**src/rtl/fetch_queue_stage_pkg.sv**
```systemverilog
// Shared fetch-side types and constants, also imported by the decode stage.
package fetch_queue_stage_pkg;

    localparam int unsigned XLEN = 32;

    localparam logic [XLEN-1:0] RESET_PC_DEFAULT  = 32'h0000_0000;
    localparam logic [XLEN-1:0] NOP_INSTR_DEFAULT = 32'h0000_0013; // addi x0,x0,0

    // One buffered fetch result: the word and the PC it was fetched from.
    typedef struct packed {
        logic [XLEN-1:0] pc;
        logic [XLEN-1:0] instr;
    } fetch_entry_t;

    // Instruction addresses are always word aligned; low bits are dropped.
    function automatic logic [XLEN-1:0] word_align(input logic [XLEN-1:0] addr);
        return {addr[XLEN-1:2], 2'b00};
    endfunction

endpackage

```
**src/rtl/fetch_queue_stage_fifo.sv**
```systemverilog
// Synchronous prefetch FIFO with clear; head is read straight from storage.
module fetch_fifo
    import fetch_queue_stage_pkg::*;
#(
    parameter int unsigned DEPTH = 2
) (
    input  logic                     clk_i,
    input  logic                     rst_ni,
    input  logic                     clear_i,
    input  logic                     push_i,
    input  fetch_entry_t             data_i,
    input  logic                     pop_i,
    output fetch_entry_t             head_o,
    output logic                     full_o,
    output logic                     empty_o,
    output logic [$clog2(DEPTH):0]   count_o
);

    localparam int unsigned AW = $clog2(DEPTH);
    localparam int unsigned CW = AW + 1;

    fetch_entry_t    mem_q [DEPTH];
    logic [AW-1:0]   rd_ptr_q;
    logic [AW-1:0]   wr_ptr_q;
    logic [CW-1:0]   count_q;
    logic            do_push;
    logic            do_pop;

    assign full_o  = (count_q == CW'(DEPTH));
    assign empty_o = (count_q == '0);
    assign count_o = count_q;
    assign head_o  = mem_q[rd_ptr_q];
    assign do_push = push_i && !full_o;
    assign do_pop  = pop_i && !empty_o;

    // Pointer and occupancy bookkeeping; clear wins over push/pop.
    always_ff @(posedge clk_i or negedge rst_ni) begin
        if (!rst_ni) begin
            rd_ptr_q <= '0;
            wr_ptr_q <= '0;
            count_q  <= '0;
        end else if (clear_i) begin
            rd_ptr_q <= '0;
            wr_ptr_q <= '0;
            count_q  <= '0;
        end else begin
            if (do_push) wr_ptr_q <= wr_ptr_q + AW'(1);
            if (do_pop)  rd_ptr_q <= rd_ptr_q + AW'(1);
            unique case ({do_push, do_pop})
                2'b10:   count_q <= count_q + CW'(1);
                2'b01:   count_q <= count_q - CW'(1);
                default: count_q <= count_q;
            endcase
        end
    end

    // Entry storage; needs no reset because empty entries are never observed.
    always_ff @(posedge clk_i) begin
        if (do_push && !clear_i) mem_q[wr_ptr_q] <= data_i;
    end

    // The parent's issue gate must never let a response land in a full queue.
    assert property (@(posedge clk_i) disable iff (!rst_ni) !(push_i && full_o && !clear_i));

endmodule

```
**src/rtl/fetch_queue_stage.sv**
```systemverilog
// Fetch front end: owns the PC, issues in-order imem requests, buffers
// responses in a prefetch queue and drops in-flight responses on redirect.
module fetch_queue_stage
    import fetch_queue_stage_pkg::*;
#(
    parameter logic [31:0] RESET_PC    = RESET_PC_DEFAULT,
    parameter int unsigned QUEUE_DEPTH = 2,
    parameter logic [31:0] NOP_INSTR   = NOP_INSTR_DEFAULT
) (
    input  logic        clk,
    input  logic        rst,
    output logic        imem_req,
    output logic [31:0] imem_addr,
    input  logic        imem_gnt,
    input  logic        imem_rvalid,
    input  logic [31:0] imem_rdata,
    input  logic        StallD,
    input  logic        PCSrcE,
    input  logic [31:0] PCTargetE,
    output logic        InstrValidF,
    output logic [31:0] InstrF,
    output logic [31:0] PCF_out,
    output logic [31:0] PCPlus4F
);

    localparam int unsigned CW      = $clog2(QUEUE_DEPTH) + 1;
    localparam logic [CW:0] DEPTH_W = (CW+1)'(QUEUE_DEPTH);

    logic          run_q;
    logic [31:0]   pc_q, pc_d;
    logic [31:0]   rsp_pc_q, rsp_pc_d;
    logic [31:0]   last_pc_q;
    logic [CW-1:0] outstanding_q, outstanding_d;
    logic [CW-1:0] drop_q, drop_d;
    logic [CW-1:0] count;
    logic [CW:0]   inflight;
    logic [31:0]   target;
    logic          full, empty, push, pop, issue;
    fetch_entry_t  head, wr_entry;

    assign target    = word_align(PCTargetE);
    assign inflight  = {1'b0, count} + {1'b0, outstanding_q};
    assign imem_req  = run_q && (inflight < DEPTH_W) && !PCSrcE && (drop_q == '0);
    assign imem_addr = pc_q;
    assign issue     = imem_req && imem_gnt;
    assign push      = imem_rvalid && (drop_q == '0) && !PCSrcE;
    assign pop       = !empty && !StallD && !PCSrcE;
    assign wr_entry  = '{pc: rsp_pc_q, instr: imem_rdata};

    fetch_fifo #(.DEPTH(QUEUE_DEPTH)) u_fifo (
        .clk_i   (clk),
        .rst_ni  (rst),
        .clear_i (PCSrcE),
        .push_i  (push),
        .data_i  (wr_entry),
        .pop_i   (pop),
        .head_o  (head),
        .full_o  (full),
        .empty_o (empty),
        .count_o (count)
    );

    assign InstrValidF = !empty;
    assign InstrF      = empty ? NOP_INSTR : head.instr;
    assign PCF_out     = empty ? last_pc_q : head.pc;
    assign PCPlus4F    = PCF_out + 32'd4;

    // Next-state for PC, response PC, outstanding count and drop count.
    always_comb begin
        pc_d          = pc_q;
        rsp_pc_d      = rsp_pc_q;
        drop_d        = drop_q;
        outstanding_d = outstanding_q;
        unique case ({issue, imem_rvalid})
            2'b10:   outstanding_d = outstanding_q + CW'(1);
            2'b01:   outstanding_d = outstanding_q - CW'(1);
            default: outstanding_d = outstanding_q;
        endcase
        if (PCSrcE) begin
            pc_d     = target;
            rsp_pc_d = target;
            // Any drops still pending are already part of outstanding, so
            // everything in flight minus this cycle's response is discarded once.
            drop_d   = outstanding_q - CW'(imem_rvalid);
        end else begin
            if (issue) pc_d = pc_q + 32'd4;
            if (imem_rvalid) begin
                if (drop_q != '0) drop_d   = drop_q - CW'(1);
                else              rsp_pc_d = rsp_pc_q + 32'd4;
            end
        end
    end

    // State registers; run_q keeps requests off until the first edge after reset.
    always_ff @(posedge clk or negedge rst) begin
        if (!rst) begin
            run_q         <= 1'b0;
            pc_q          <= RESET_PC;
            rsp_pc_q      <= RESET_PC;
            outstanding_q <= '0;
            drop_q        <= '0;
            last_pc_q     <= '0;
        end else begin
            run_q         <= 1'b1;
            pc_q          <= pc_d;
            rsp_pc_q      <= rsp_pc_d;
            outstanding_q <= outstanding_d;
            drop_q        <= drop_d;
            if (!empty) last_pc_q <= head.pc;
        end
    end

endmodule

```
**config.mk**
```make
export PLATFORM = ihp-sg13g2
export DESIGN_NAME = fetch_queue_stage
export DESIGN_NICKNAME = d
export VERILOG_FILES = /design/src/rtl/fetch_queue_stage_pkg.sv /design/src/rtl/fetch_queue_stage_fifo.sv /design/src/rtl/fetch_queue_stage.sv
export SDC_FILE = /design/constraint.sdc
export NUM_CORES = 1
export LEC_CHECK = 0
export ABC_CLOCK_PERIOD_IN_PS = 4600
export BUFFER_PORTS_ARGS = -buffer_cell sg13g2_buf_2
export CAP_MARGIN = 10
export CORE_MARGIN = 25
export CORE_UTILIZATION = 40
export DETAILED_ROUTE_END_ITERATION = 10
export PLACE_DENSITY = 0.7
export SKIP_CTS_REPAIR_TIMING = 1
export SLEW_MARGIN = 10
export SYNTH_ARGS = -nofsm -noshare
export SYNTH_HDL_FRONTEND = slang
export SYNTH_SLANG_ARGS = --single-unit
```
**constraint.sdc**
```tcl
create_clock -name clk -period 4.6 [get_ports clk]
set_input_delay 0.92 -clock clk [delete_from_list [all_inputs] [get_ports clk]]
set_output_delay 0.92 -clock clk [all_outputs]
set_load 0.005 [all_outputs]
```
==> results.sh, run 1 <==
export IMPL_cp_start_kind="flip-flop"
export IMPL_start_util_pct=40.5
export IMPL_core_area_um2=50100
export IMPL_drv_fanout=0
export IMPL_clkLatencyLatePin_ns=0.29
export IMPL_cpMostUsedCell="buf_1"
export IMPL_drive_gt1_share_pct=18.0
export IMPL_cp_arrival_ns=2.72
export IMPL_worstPathRequired_ns=3.68
export IMPL_maxCapViolCount=0
export IMPL_worst_path_max_delay_cell="nor3_2"
export IMPL_numCtsBuffers=38
export IMPL_final_cell_mix="dfrbpq_1, buf_2, mux2_1"
export IMPL_maxSlewViolCount=0
export IMPL_syn_inst=1019
export IMPL_h_tree_depth=3
export IMPL_synth_compound_area_share_pct=5.99
export IMPL_root_buffer="buf_8"
export IMPL_wl_mm=40.1
export IMPL_path_max_fanout=8
export IMPL_n_tap_cell=0
export IMPL_synth_simple_area_share_pct=13.3
export IMPL_hold_slack_ns=0.277
export IMPL_cp_end_kind="output pin"
export IMPL_synth_comb_area_leader="multiplexers"
export IMPL_grt_util_metal2_pct=15.6
export IMPL_synthTopCellsByArea="dfrbpq_1, mux2_1, xnor2_1"
export IMPL_overflow=0
export IMPL_drt_pass1_iter_count=4
export IMPL_metal3_usage_pct=11.9
export IMPL_cellLeakagePower_nw=1770
export IMPL_route_detailed_drc=0
export IMPL_track_usage_pct=6.78
export IMPL_dieHeight_um=275
export IMPL_vdd_drop_max_v=0.00447
export IMPL_via_per_inst=5.69
export IMPL_final_antenna_net_count=0
export IMPL_clock_sinks=225
export IMPL_worstMarginPinSlew_ns=0.650
export IMPL_status="finished, final reports clean"
export IMPL_die_area_um2=75700
export IMPL_fin_crit_ns=3.64
export IMPL_p_int_w=0.00557
export IMPL_synth_distinct_cells=36
export IMPL_min_path_type="reg2reg"
export IMPL_hpwl_mm=32.0
export IMPL_synthToLayoutAreaGrowth_pct=20.7
export IMPL_drt_iter0_drc=311
export IMPL_ys_warn_count=1
export IMPL_cts_buffer_depth=3
export IMPL_wire_per_inst_um=29.0
export IMPL_synth_xor_area_share_pct=5.01
export IMPL_grt_pass1_vias=8373
export IMPL_relSlewSlack_pct=74.1
export IMPL_grt_max_degree=9
export IMPL_synth_seq_cells=225
export IMPL_pwr_share_comb_pct=20.8
export IMPL_synthMuxAreaShare_pct=16.4
export IMPL_clkPwrFrac_pct=25.1
export IMPL_synth_top_area_cell="dfrbpq_1"
export IMPL_routabilityCongestion=0.574
export IMPL_powerDensity_nw_per_um2=289
export IMPL_fp_row_count=59
export IMPL_antenna_found_initial=0
export IMPL_yosysSeqAreaShare_pct=54.4
export IMPL_final_common_cell="dfrbpq_1"
export IMPL_max_freq_mhz=275
export IMPL_setup_viol=0
export IMPL_diodes=0
export IMPL_p_sw_share_pct=21.2
export IMPL_syn_area_um2=20300
export IMPL_grt_pass1_wl_mm=59.7
export IMPL_yosysTopAreaCellShare_pct=54.4
export IMPL_seq_power_share_pct=54.2
export IMPL_fin_skew_ns=0.00783
export IMPL_io_buffers=195
export IMPL_critical_path_class="reg2out"
export IMPL_dr_total_vias=7869
export IMPL_clkTransAtPathRegs_ns=0.02
export IMPL_busiest_layer="Metal2"
export IMPL_finalSetupTns_ns=0
export IMPL_cp_slowest_stage_delay_ns=0.40
export IMPL_hold_viol=0
export IMPL_ios=200
export IMPL_die_w_um=275
export IMPL_rsz0062_at_grt="no"
export IMPL_path_cells="buf_1 -> buf_1 -> mux2_1 -> mux2_1 -> nand3_1 -> nor3_2 -> buf_1 -> nand4_1 -> xnor2_1 -> buf_2"
export IMPL_p_sw_w=0.00150
export IMPL_syn_avg_cell_area_um2=19.9
export IMPL_metal4_usage_pct=0
export IMPL_layout_nets=1450
export IMPL_synthFlopType="dfrbpq_1"
export IMPL_final_period_utilization_pct=79.2
export IMPL_cts_tree="built"
final timing paths:
check                                      from             endpoint  slack, ns  cells past startpoint
worst max register to register        drop_q[1]  u_fifo.mem_q[0][18]       2.39                      7
worst max-delay path            u_fifo.rd_ptr_q         PCPlus4F[25]       0.96                     10
worst min register to register     last_pc_q[0]         last_pc_q[0]       0.28                      1
worst min-delay path               last_pc_q[0]         last_pc_q[0]       0.28                      1
min in group asynchronous                   rst         imem_addr[3]       0.87                      1
max in group asynchronous                   rst         last_pc_q[4]       2.80                      5
layer usage:
metal / vias to the layer above / wire length, um
Metal1: 4256 / -
Metal2: 3568 / 20700
Metal3: 45 / 19200
Metal4: 0 / 141
Metal5: - / 0
sequential cells by signal (all words and copies together), names as in the netlist:
| signal | flops |
|---|---|
| u_fifo.wr_ptr_q | 1 |
| drop_q | 2 |
| imem_addr | 30 |
| u_fifo.mem_q | 124 |
| u_fifo.count_o | 2 |
| outstanding_q | 2 |
| run_q | 1 |
| last_pc_q | 32 |
| u_fifo.rd_ptr_q | 1 |
| rsp_pc_q | 30 |
power groups by stage:
stage	clock, W	combinational [W]	sequential [W]
4_1_cts	0.00180	0.00150	0.00384
6_report	0.00177	0.00147	0.00383
3_3_place_gp	0	0.00146	0.00384
2_1_floorplan	0	0.000993	0.00377
5_1_grt	0.00186	0.00162	0.00389
3_5_place_dp	0	0.00149	0.00385
stage by stage:
stage,util (%),instance area [um^2],std cells,total power [W],worst slack [ns]
final,48.8,24500,1383,0.00708,0.957
after detailed placement,45.4,22800,1340,0.00534,1.23
after global routing,48.8,24500,1383,0.00738,0.725
after CTS,48.8,24500,1383,0.00713,0.911
after floorplan,-,21200,1144,0.00476,2.25
after global placement,45.4,22800,1340,0.00530,1.30
worst max-delay path: cells and delay by family (launching register included):
kind / cells / cell delay [ns]
XOR/XNOR: 1 / 0.14
buffers and inverters: 4 / 0.73
flip-flops: 1 / 0.24
multiplexers: 2 / 0.32
AND/OR/NAND/NOR: 3 / 1.00
layout make-up:
class | instances | area [um^2]
inverters | 26 | 171
clock buffers | 42 | 1710
fillers | 2782 | 25600
tie cells | 127 | 922
flip-flops and latches | 225 | 11000
clock inverters | 1 | 5.44
repair buffers | 279 | 2380
multi-input cells | 683 | 8260
cells by family (layout without fill, tap and decap cells):
group	Yosys count	after routing
other cells	2	127
simple gates	301	301
buf+inv	109	348
flops	225	225
compound gates	129	129
xor+xnor	70	70
mux	183	183
Yosys cell counts (all sizes together) (8+ instances only):
library cell	n
and2	15
inv	26
a21o	8
mux2	183
nand2b	41
and3	8
a21oi	61
nand2	91
buf	83
nand4	21
nor2	35
o21ai	54
nand3	46
xnor2	52
nor3	14
dfrbpq	225
xor2	18
(Power assumes the default switching activity.)
==> run 2, diff against run 1 <==
Settings changed: ABC_CLOCK_PERIOD_IN_PS 4600 to 3050, PLACE_DENSITY 0.7 to 0.72.
Clock period 4.6 ns to 3.05 ns, I/O delays scaled along.
==> run 2 against run 1 <==
Combinational power increased by 53%. Critical path depth unchanged. Clock power increased by 51%. Utilization increased by 0.19 points. Sequential power increased by 51%. Highest routed layer unchanged. Via count increased by 1.1%. Power increased by 51%. Global-route usage increased by 0.18 points.
==> results.sh, run 2 (synthesis gave the netlist of run 1 again) <==
export IMPL_status="finished, final reports clean"
export IMPL_maxCapViolCount=0
export IMPL_clkLatencyLatePin_ns=0.29
export IMPL_critical_path_class="reg2out"
export IMPL_ios=200
export IMPL_final_common_cell="dfrbpq_1"
export IMPL_final_cell_mix="dfrbpq_1, buf_2, mux2_1"
export IMPL_start_util_pct=40.5
export IMPL_dr_total_vias=7954
export IMPL_clkTransAtPathRegs_ns=0.02
export IMPL_worstPathRequired_ns=2.44
export IMPL_reg_top3="u_fifo.mem_q x124, last_pc_q x32"
export IMPL_wl_mm=41.0
export IMPL_max_freq_mhz=349
export IMPL_relSlewSlack_pct=81.1
export IMPL_final_period_utilization_pct=94.0
export IMPL_track_usage_pct=6.97
export IMPL_routabilityCongestion=0.588
export IMPL_grt_max_degree=9
export IMPL_maxSlewViolCount=0
export IMPL_clock_sinks=225
export IMPL_worstMarginPinSlew_ns=0.473
export IMPL_cts_tree="built"
export IMPL_stdcell_count=1390
export IMPL_cp_slowest_stage_delay_ns=0.40
export IMPL_top_register="u_fifo.mem_q"
export IMPL_route_detailed_drc=0
export IMPL_wire_per_inst_um=29.5
export IMPL_grt_pass1_wl_mm=61.5
export IMPL_io_buffers=195
export IMPL_antenna_found_initial=0
export IMPL_min_path_type="reg2reg"
export IMPL_cellLeakagePower_nw=1760
export IMPL_hpwl_mm=32.7
export IMPL_crit_buf_inv=4
export IMPL_drive_gt1_share_pct=18.5
export IMPL_diodes=0
export IMPL_fin_skew_ns=0.0116
export IMPL_core_area_um2=50100
export IMPL_dieHeight_um=275
export IMPL_overflow=0
export IMPL_fp_row_count=59
export IMPL_die_area_um2=75700
export IMPL_numCtsBuffers=38
export IMPL_fin_crit_ns=2.87
export IMPL_drt_iter0_drc=362
export IMPL_n_tap_cell=0
export IMPL_rsz0062_at_grt="no"
export IMPL_final_antenna_net_count=0
export IMPL_fillers=2812
export IMPL_h_tree_depth=3
export IMPL_grt_pass1_vias=8607
export IMPL_hold_viol=0
export IMPL_cts_buffer_depth=3
export IMPL_powerDensity_nw_per_um2=436
export IMPL_die_w_um=275
export IMPL_vdd_drop_max_v=0.00369
export IMPL_cp_end_kind="output pin"
export IMPL_worst_path_max_delay_cell="nand4_1"
export IMPL_setup_viol=0
export IMPL_path_max_fanout=8
export IMPL_drt_pass1_iter_count=4
export IMPL_via_per_inst=5.72
export IMPL_synthToLayoutAreaGrowth_pct=21.1
export IMPL_cp_start_kind="flip-flop"
export IMPL_cp_arrival_ns=2.26
export IMPL_largest_reg_flops=124
export IMPL_layout_nets=1457
export IMPL_path_cells="nor2_2 -> inv_16 -> buf_1 -> mux2_1 -> nand4_1 -> buf_1 -> nor2_2 -> nand4_1 -> xnor2_1 -> buf_2"
export IMPL_root_buffer="buf_8"
export IMPL_finalSetupTns_ns=0
export IMPL_critPathTopFamily="simple AND/OR/NAND/NOR gates"
export IMPL_drv_fanout=0
export IMPL_dp_cells=1341
[run 2: changes by cell type in the layout (fill, tap and decap cells not counted), sizes merged]
cell | before | now
buf | 321 | 328
[run 2: stage by stage]
step | instance area (um^2) | worst slack [ns] | power [W] | hold WS [ns] | util, %
6_report | 24600 | 0.182 | 0.0107 | 0.281 | 49.0
5_1_grt | 24600 | 0.00108 | 0.0112 | 0.305 | 49.0
4_1_cts | 24500 | 0.0113 | 0.0108 | 0.285 | 48.9
3_5_place_dp | 22800 | 0.346 | 0.00807 | 0.278 | 45.5
3_3_place_gp | 22800 | 0.400 | 0.00800 | 0.272 | 45.5
2_1_floorplan | 21200 | 1.01 | 0.00718 | 0.263 | -
[run 2: path summary, 6_finish.rpt]
check / cells past startpoint / slack (ns) / from / end
hold / removal: 2 / 0.28 / u_fifo.mem_q[1][51] / u_fifo.mem_q[1][51]
setup reg to reg: 6 / 1.21 / drop_q[1] / u_fifo.mem_q[0][31]
min in group asynchronous: 1 / 0.54 / rst / imem_addr[8]
hold reg to reg: 2 / 0.28 / u_fifo.mem_q[1][51] / u_fifo.mem_q[1][51]
max in group asynchronous: 4 / 1.83 / rst / last_pc_q[19]
setup / recovery: 10 / 0.18 / u_fifo.count_o[0] / PCPlus4F[22]
[run 2: worst register-to-register path, stage by stage (launching register included)]
cell	delay, ns
dfrbpq_1	0.19
or2_1	0.16
or2_1	0.19
nor4_1	0.42
buf_4	0.27
buf_1	0.26
mux2_1	0.22
[run 2: layout make-up]
cell class	count	area, um^2	area share [%]
clock buffers	42	1710	6.96
flip-flops and latches	225	11000	44.9
multi-input cells	683	8270	33.7
clock inverters	1	5.44	0.0222
inverters	26	171	0.694
repair buffers	286	2460	10.0
tie cells	127	922	3.75
[run 2: metal layers]
layer / GRT usage (%) / wire (um) / part of all wire (%)
Metal5: 0 / 0 / 0
Metal4: 0.00563 / 527 / 1.3
Metal3: 12.3 / 20100 / 49
Metal2: 15.8 / 20400 / 50
[run 2: report_power, final]
group	switching [W]	total [W]	internal, W
logic	0.00104	0.00225	0.00121
clock network	0.000888	0.00267	0.00179
registers	0.000368	0.00579	0.00542
==> run 3, diff against run 2 <==
Settings changed: CTS_BUF_LIST from default to sg13g2_buf_8.
==> run 3 against run 2 <==
Combinational power about the same. Clock-buffer cell count decreased by 1. Sequential share of layout area increased by 1.4 points. Wire length decreased by 0.41%. Register-to-register slack improved by 0.02 ns. Non-clock buffer count unchanged. Utilization decreased by 1.4 points. Die area unchanged. Final cell count unchanged. First-iteration DRC count decreased by 15%. Clock skew decreased by 0.00058 ns. Via count decreased by 0.11%. Largest cell class unchanged.
==> results.sh, run 3 (synthesis gave the netlist of run 1 again) <==
export IMPL_crit_start="u_fifo.count_o[0]"
export IMPL_cts_buffer_depth=3
export IMPL_root_buffer="buf_8"
export IMPL_critical_path_class="reg2out"
export IMPL_final_cell_mix="dfrbpq_1, buf_2, mux2_1"
export IMPL_overflow=0
export IMPL_status="finished, final reports clean"
export IMPL_layout_nets=1457
export IMPL_clock_sinks=225
export IMPL_cts_tree="built"
export IMPL_clkTransAtPathRegs_ns=0.03
export IMPL_wl_mm=40.8
export IMPL_routabilityCongestion=0.588
export IMPL_hpwl_mm=32.7
export IMPL_maxCapViolCount=0
export IMPL_dr_total_vias=7945
export IMPL_diodes=0
export IMPL_cp_start_kind="flip-flop"
export IMPL_finalSetupTns_ns=0
export IMPL_clkLatencyLatePin_ns=0.28
export IMPL_worstMarginPinSlew_ns=0.456
export IMPL_min_path_type="reg2reg"
export IMPL_placed_area_um2=22800
export IMPL_final_period_utilization_pct=93.9
export IMPL_final_cell_area_um2=23800
export IMPL_rsz0062_at_grt="no"
export IMPL_antenna_found_initial=0
export IMPL_numCtsBuffers=38
export IMPL_n_tap_cell=0
export IMPL_path_max_fanout=8
export IMPL_crit_buf_inv=4
export IMPL_grt_pass1_vias=8582
export IMPL_io_buffers=195
export IMPL_powerDensity_nw_per_um2=410
export IMPL_seq_area_um2=11000
export IMPL_drv_fanout=0
export IMPL_fin_crit_ns=2.86
export IMPL_ios=200
export IMPL_worstPathRequired_ns=2.44
export IMPL_dieHeight_um=275
export IMPL_relSlewSlack_pct=81.8
export IMPL_wire_per_inst_um=29.4
export IMPL_synthToLayoutAreaGrowth_pct=17.6
export IMPL_final_antenna_net_count=0
export IMPL_route_detailed_drc=0
export IMPL_r2r_start="drop_q[1]"
export IMPL_fillers=2875
export IMPL_drt_iter0_drc=309
export IMPL_die_area_um2=75700
export IMPL_largest_reg_flops=124
export IMPL_fin_skew_ns=0.0110
export IMPL_h_tree_depth=3
export IMPL_worstHoldStart="u_fifo.mem_q[1][51]"
export IMPL_vdd_drop_max_v=0.00375
export IMPL_hold_viol=0
export IMPL_track_usage_pct=6.92
export IMPL_maxSlewViolCount=0
export IMPL_setup_viol=0
export IMPL_cp_arrival_ns=2.25
export IMPL_core_area_um2=50100
export IMPL_reg_top3="u_fifo.mem_q x124, last_pc_q x32"
export IMPL_via_per_inst=5.72
export IMPL_start_util_pct=40.5
export IMPL_cellLeakagePower_nw=1780
export IMPL_max_freq_mhz=349
export IMPL_top_register="u_fifo.mem_q"
export IMPL_critPathTopFamily="simple AND/OR/NAND/NOR gates"
export IMPL_cp_slowest_stage_delay_ns=0.39
export IMPL_grt_max_degree=9
export IMPL_path_cells="nor2_2 -> inv_16 -> buf_1 -> mux2_1 -> nand4_1 -> buf_1 -> nor2_2 -> nand4_1 -> xnor2_1 -> buf_2"
export IMPL_multiInputGateArea_um2=8270
export IMPL_drive_gt1_share_pct=18.5
export IMPL_worst_path_max_delay_cell="nand4_1"
export IMPL_drt_pass1_iter_count=4
export IMPL_die_w_um=275
export IMPL_final_common_cell="dfrbpq_1"
export IMPL_grt_pass1_wl_mm=61.1
export IMPL_cp_end_kind="output pin"
export IMPL_fp_row_count=59
==> run 3: path summary, 6_finish.rpt <==
path                            depth (start not counted)  slack, ns                   to
max in group asynchronous                               4       1.81         rsp_pc_q[23]
worst min register to register                          2       0.28  u_fifo.mem_q[1][51]
worst min-delay path                                    2       0.28  u_fifo.mem_q[1][51]
worst max-delay path                                   10       0.19         PCPlus4F[22]
worst max register to register                          6       1.23  u_fifo.mem_q[0][46]
min in group asynchronous                               1       0.55         imem_addr[8]
==> run 3: area by class of cell <==
| cell class | count | area share [%] |
|---|---|---|
| Tie cell | 127 | 3.87 |
| Multi-Input combinational cell | 683 | 34.7 |
| Sequential cell | 225 | 46.2 |
| Clock buffer | 41 | 4.06 |
| Clock inverter | 2 | 0.0989 |
| Inverter | 26 | 0.715 |
| Timing Repair Buffer | 286 | 10.3 |
==> run 3: per-layer routing <==
metal	global-route usage, %	routed length (um)	vias up
Metal3	12.3	20000	75
Metal4	0.00563	247	2
Metal1	-	-	4289
Metal2	15.7	20500	3579
Metal5	0	13	-
==> run 3: power by group <==
group | total [W] | switching (W) | internal [W]
sequential | 0.00578 | 0.000367 | 0.00541
clock | 0.00176 | 0.000757 | 0.000998
combinational | 0.00224 | 0.00104 | 0.00121
total | 0.00978 | 0.00216 | 0.00761
==> run 3: through the flow <==
| step | setup slack [ns] | utilization, % | hold WS, ns | power (W) | std cells |
|---|---|---|---|---|---|
| final | 0.185 | 47.6 | 0.284 | 0.00978 | 1390 |
| after global routing | 0.00904 | 47.6 | 0.307 | 0.0102 | 1390 |
| after CTS | 0.0281 | 47.4 | 0.286 | 0.00984 | 1384 |
| after detailed placement | 0.346 | 45.5 | 0.278 | 0.00807 | 1341 |
| after global placement | 0.400 | 45.5 | 0.272 | 0.00800 | 1341 |
| after floorplan | 1.01 | - | 0.263 | 0.00718 | 1144 |
==> run 3: worst reg2reg max path, delay by kind of cell (launching register included) <==
kind,cells,stage delay [ns]
buf+inv,2,0.52
flops,1,0.19
simple gates,3,0.76
mux,1,0.22
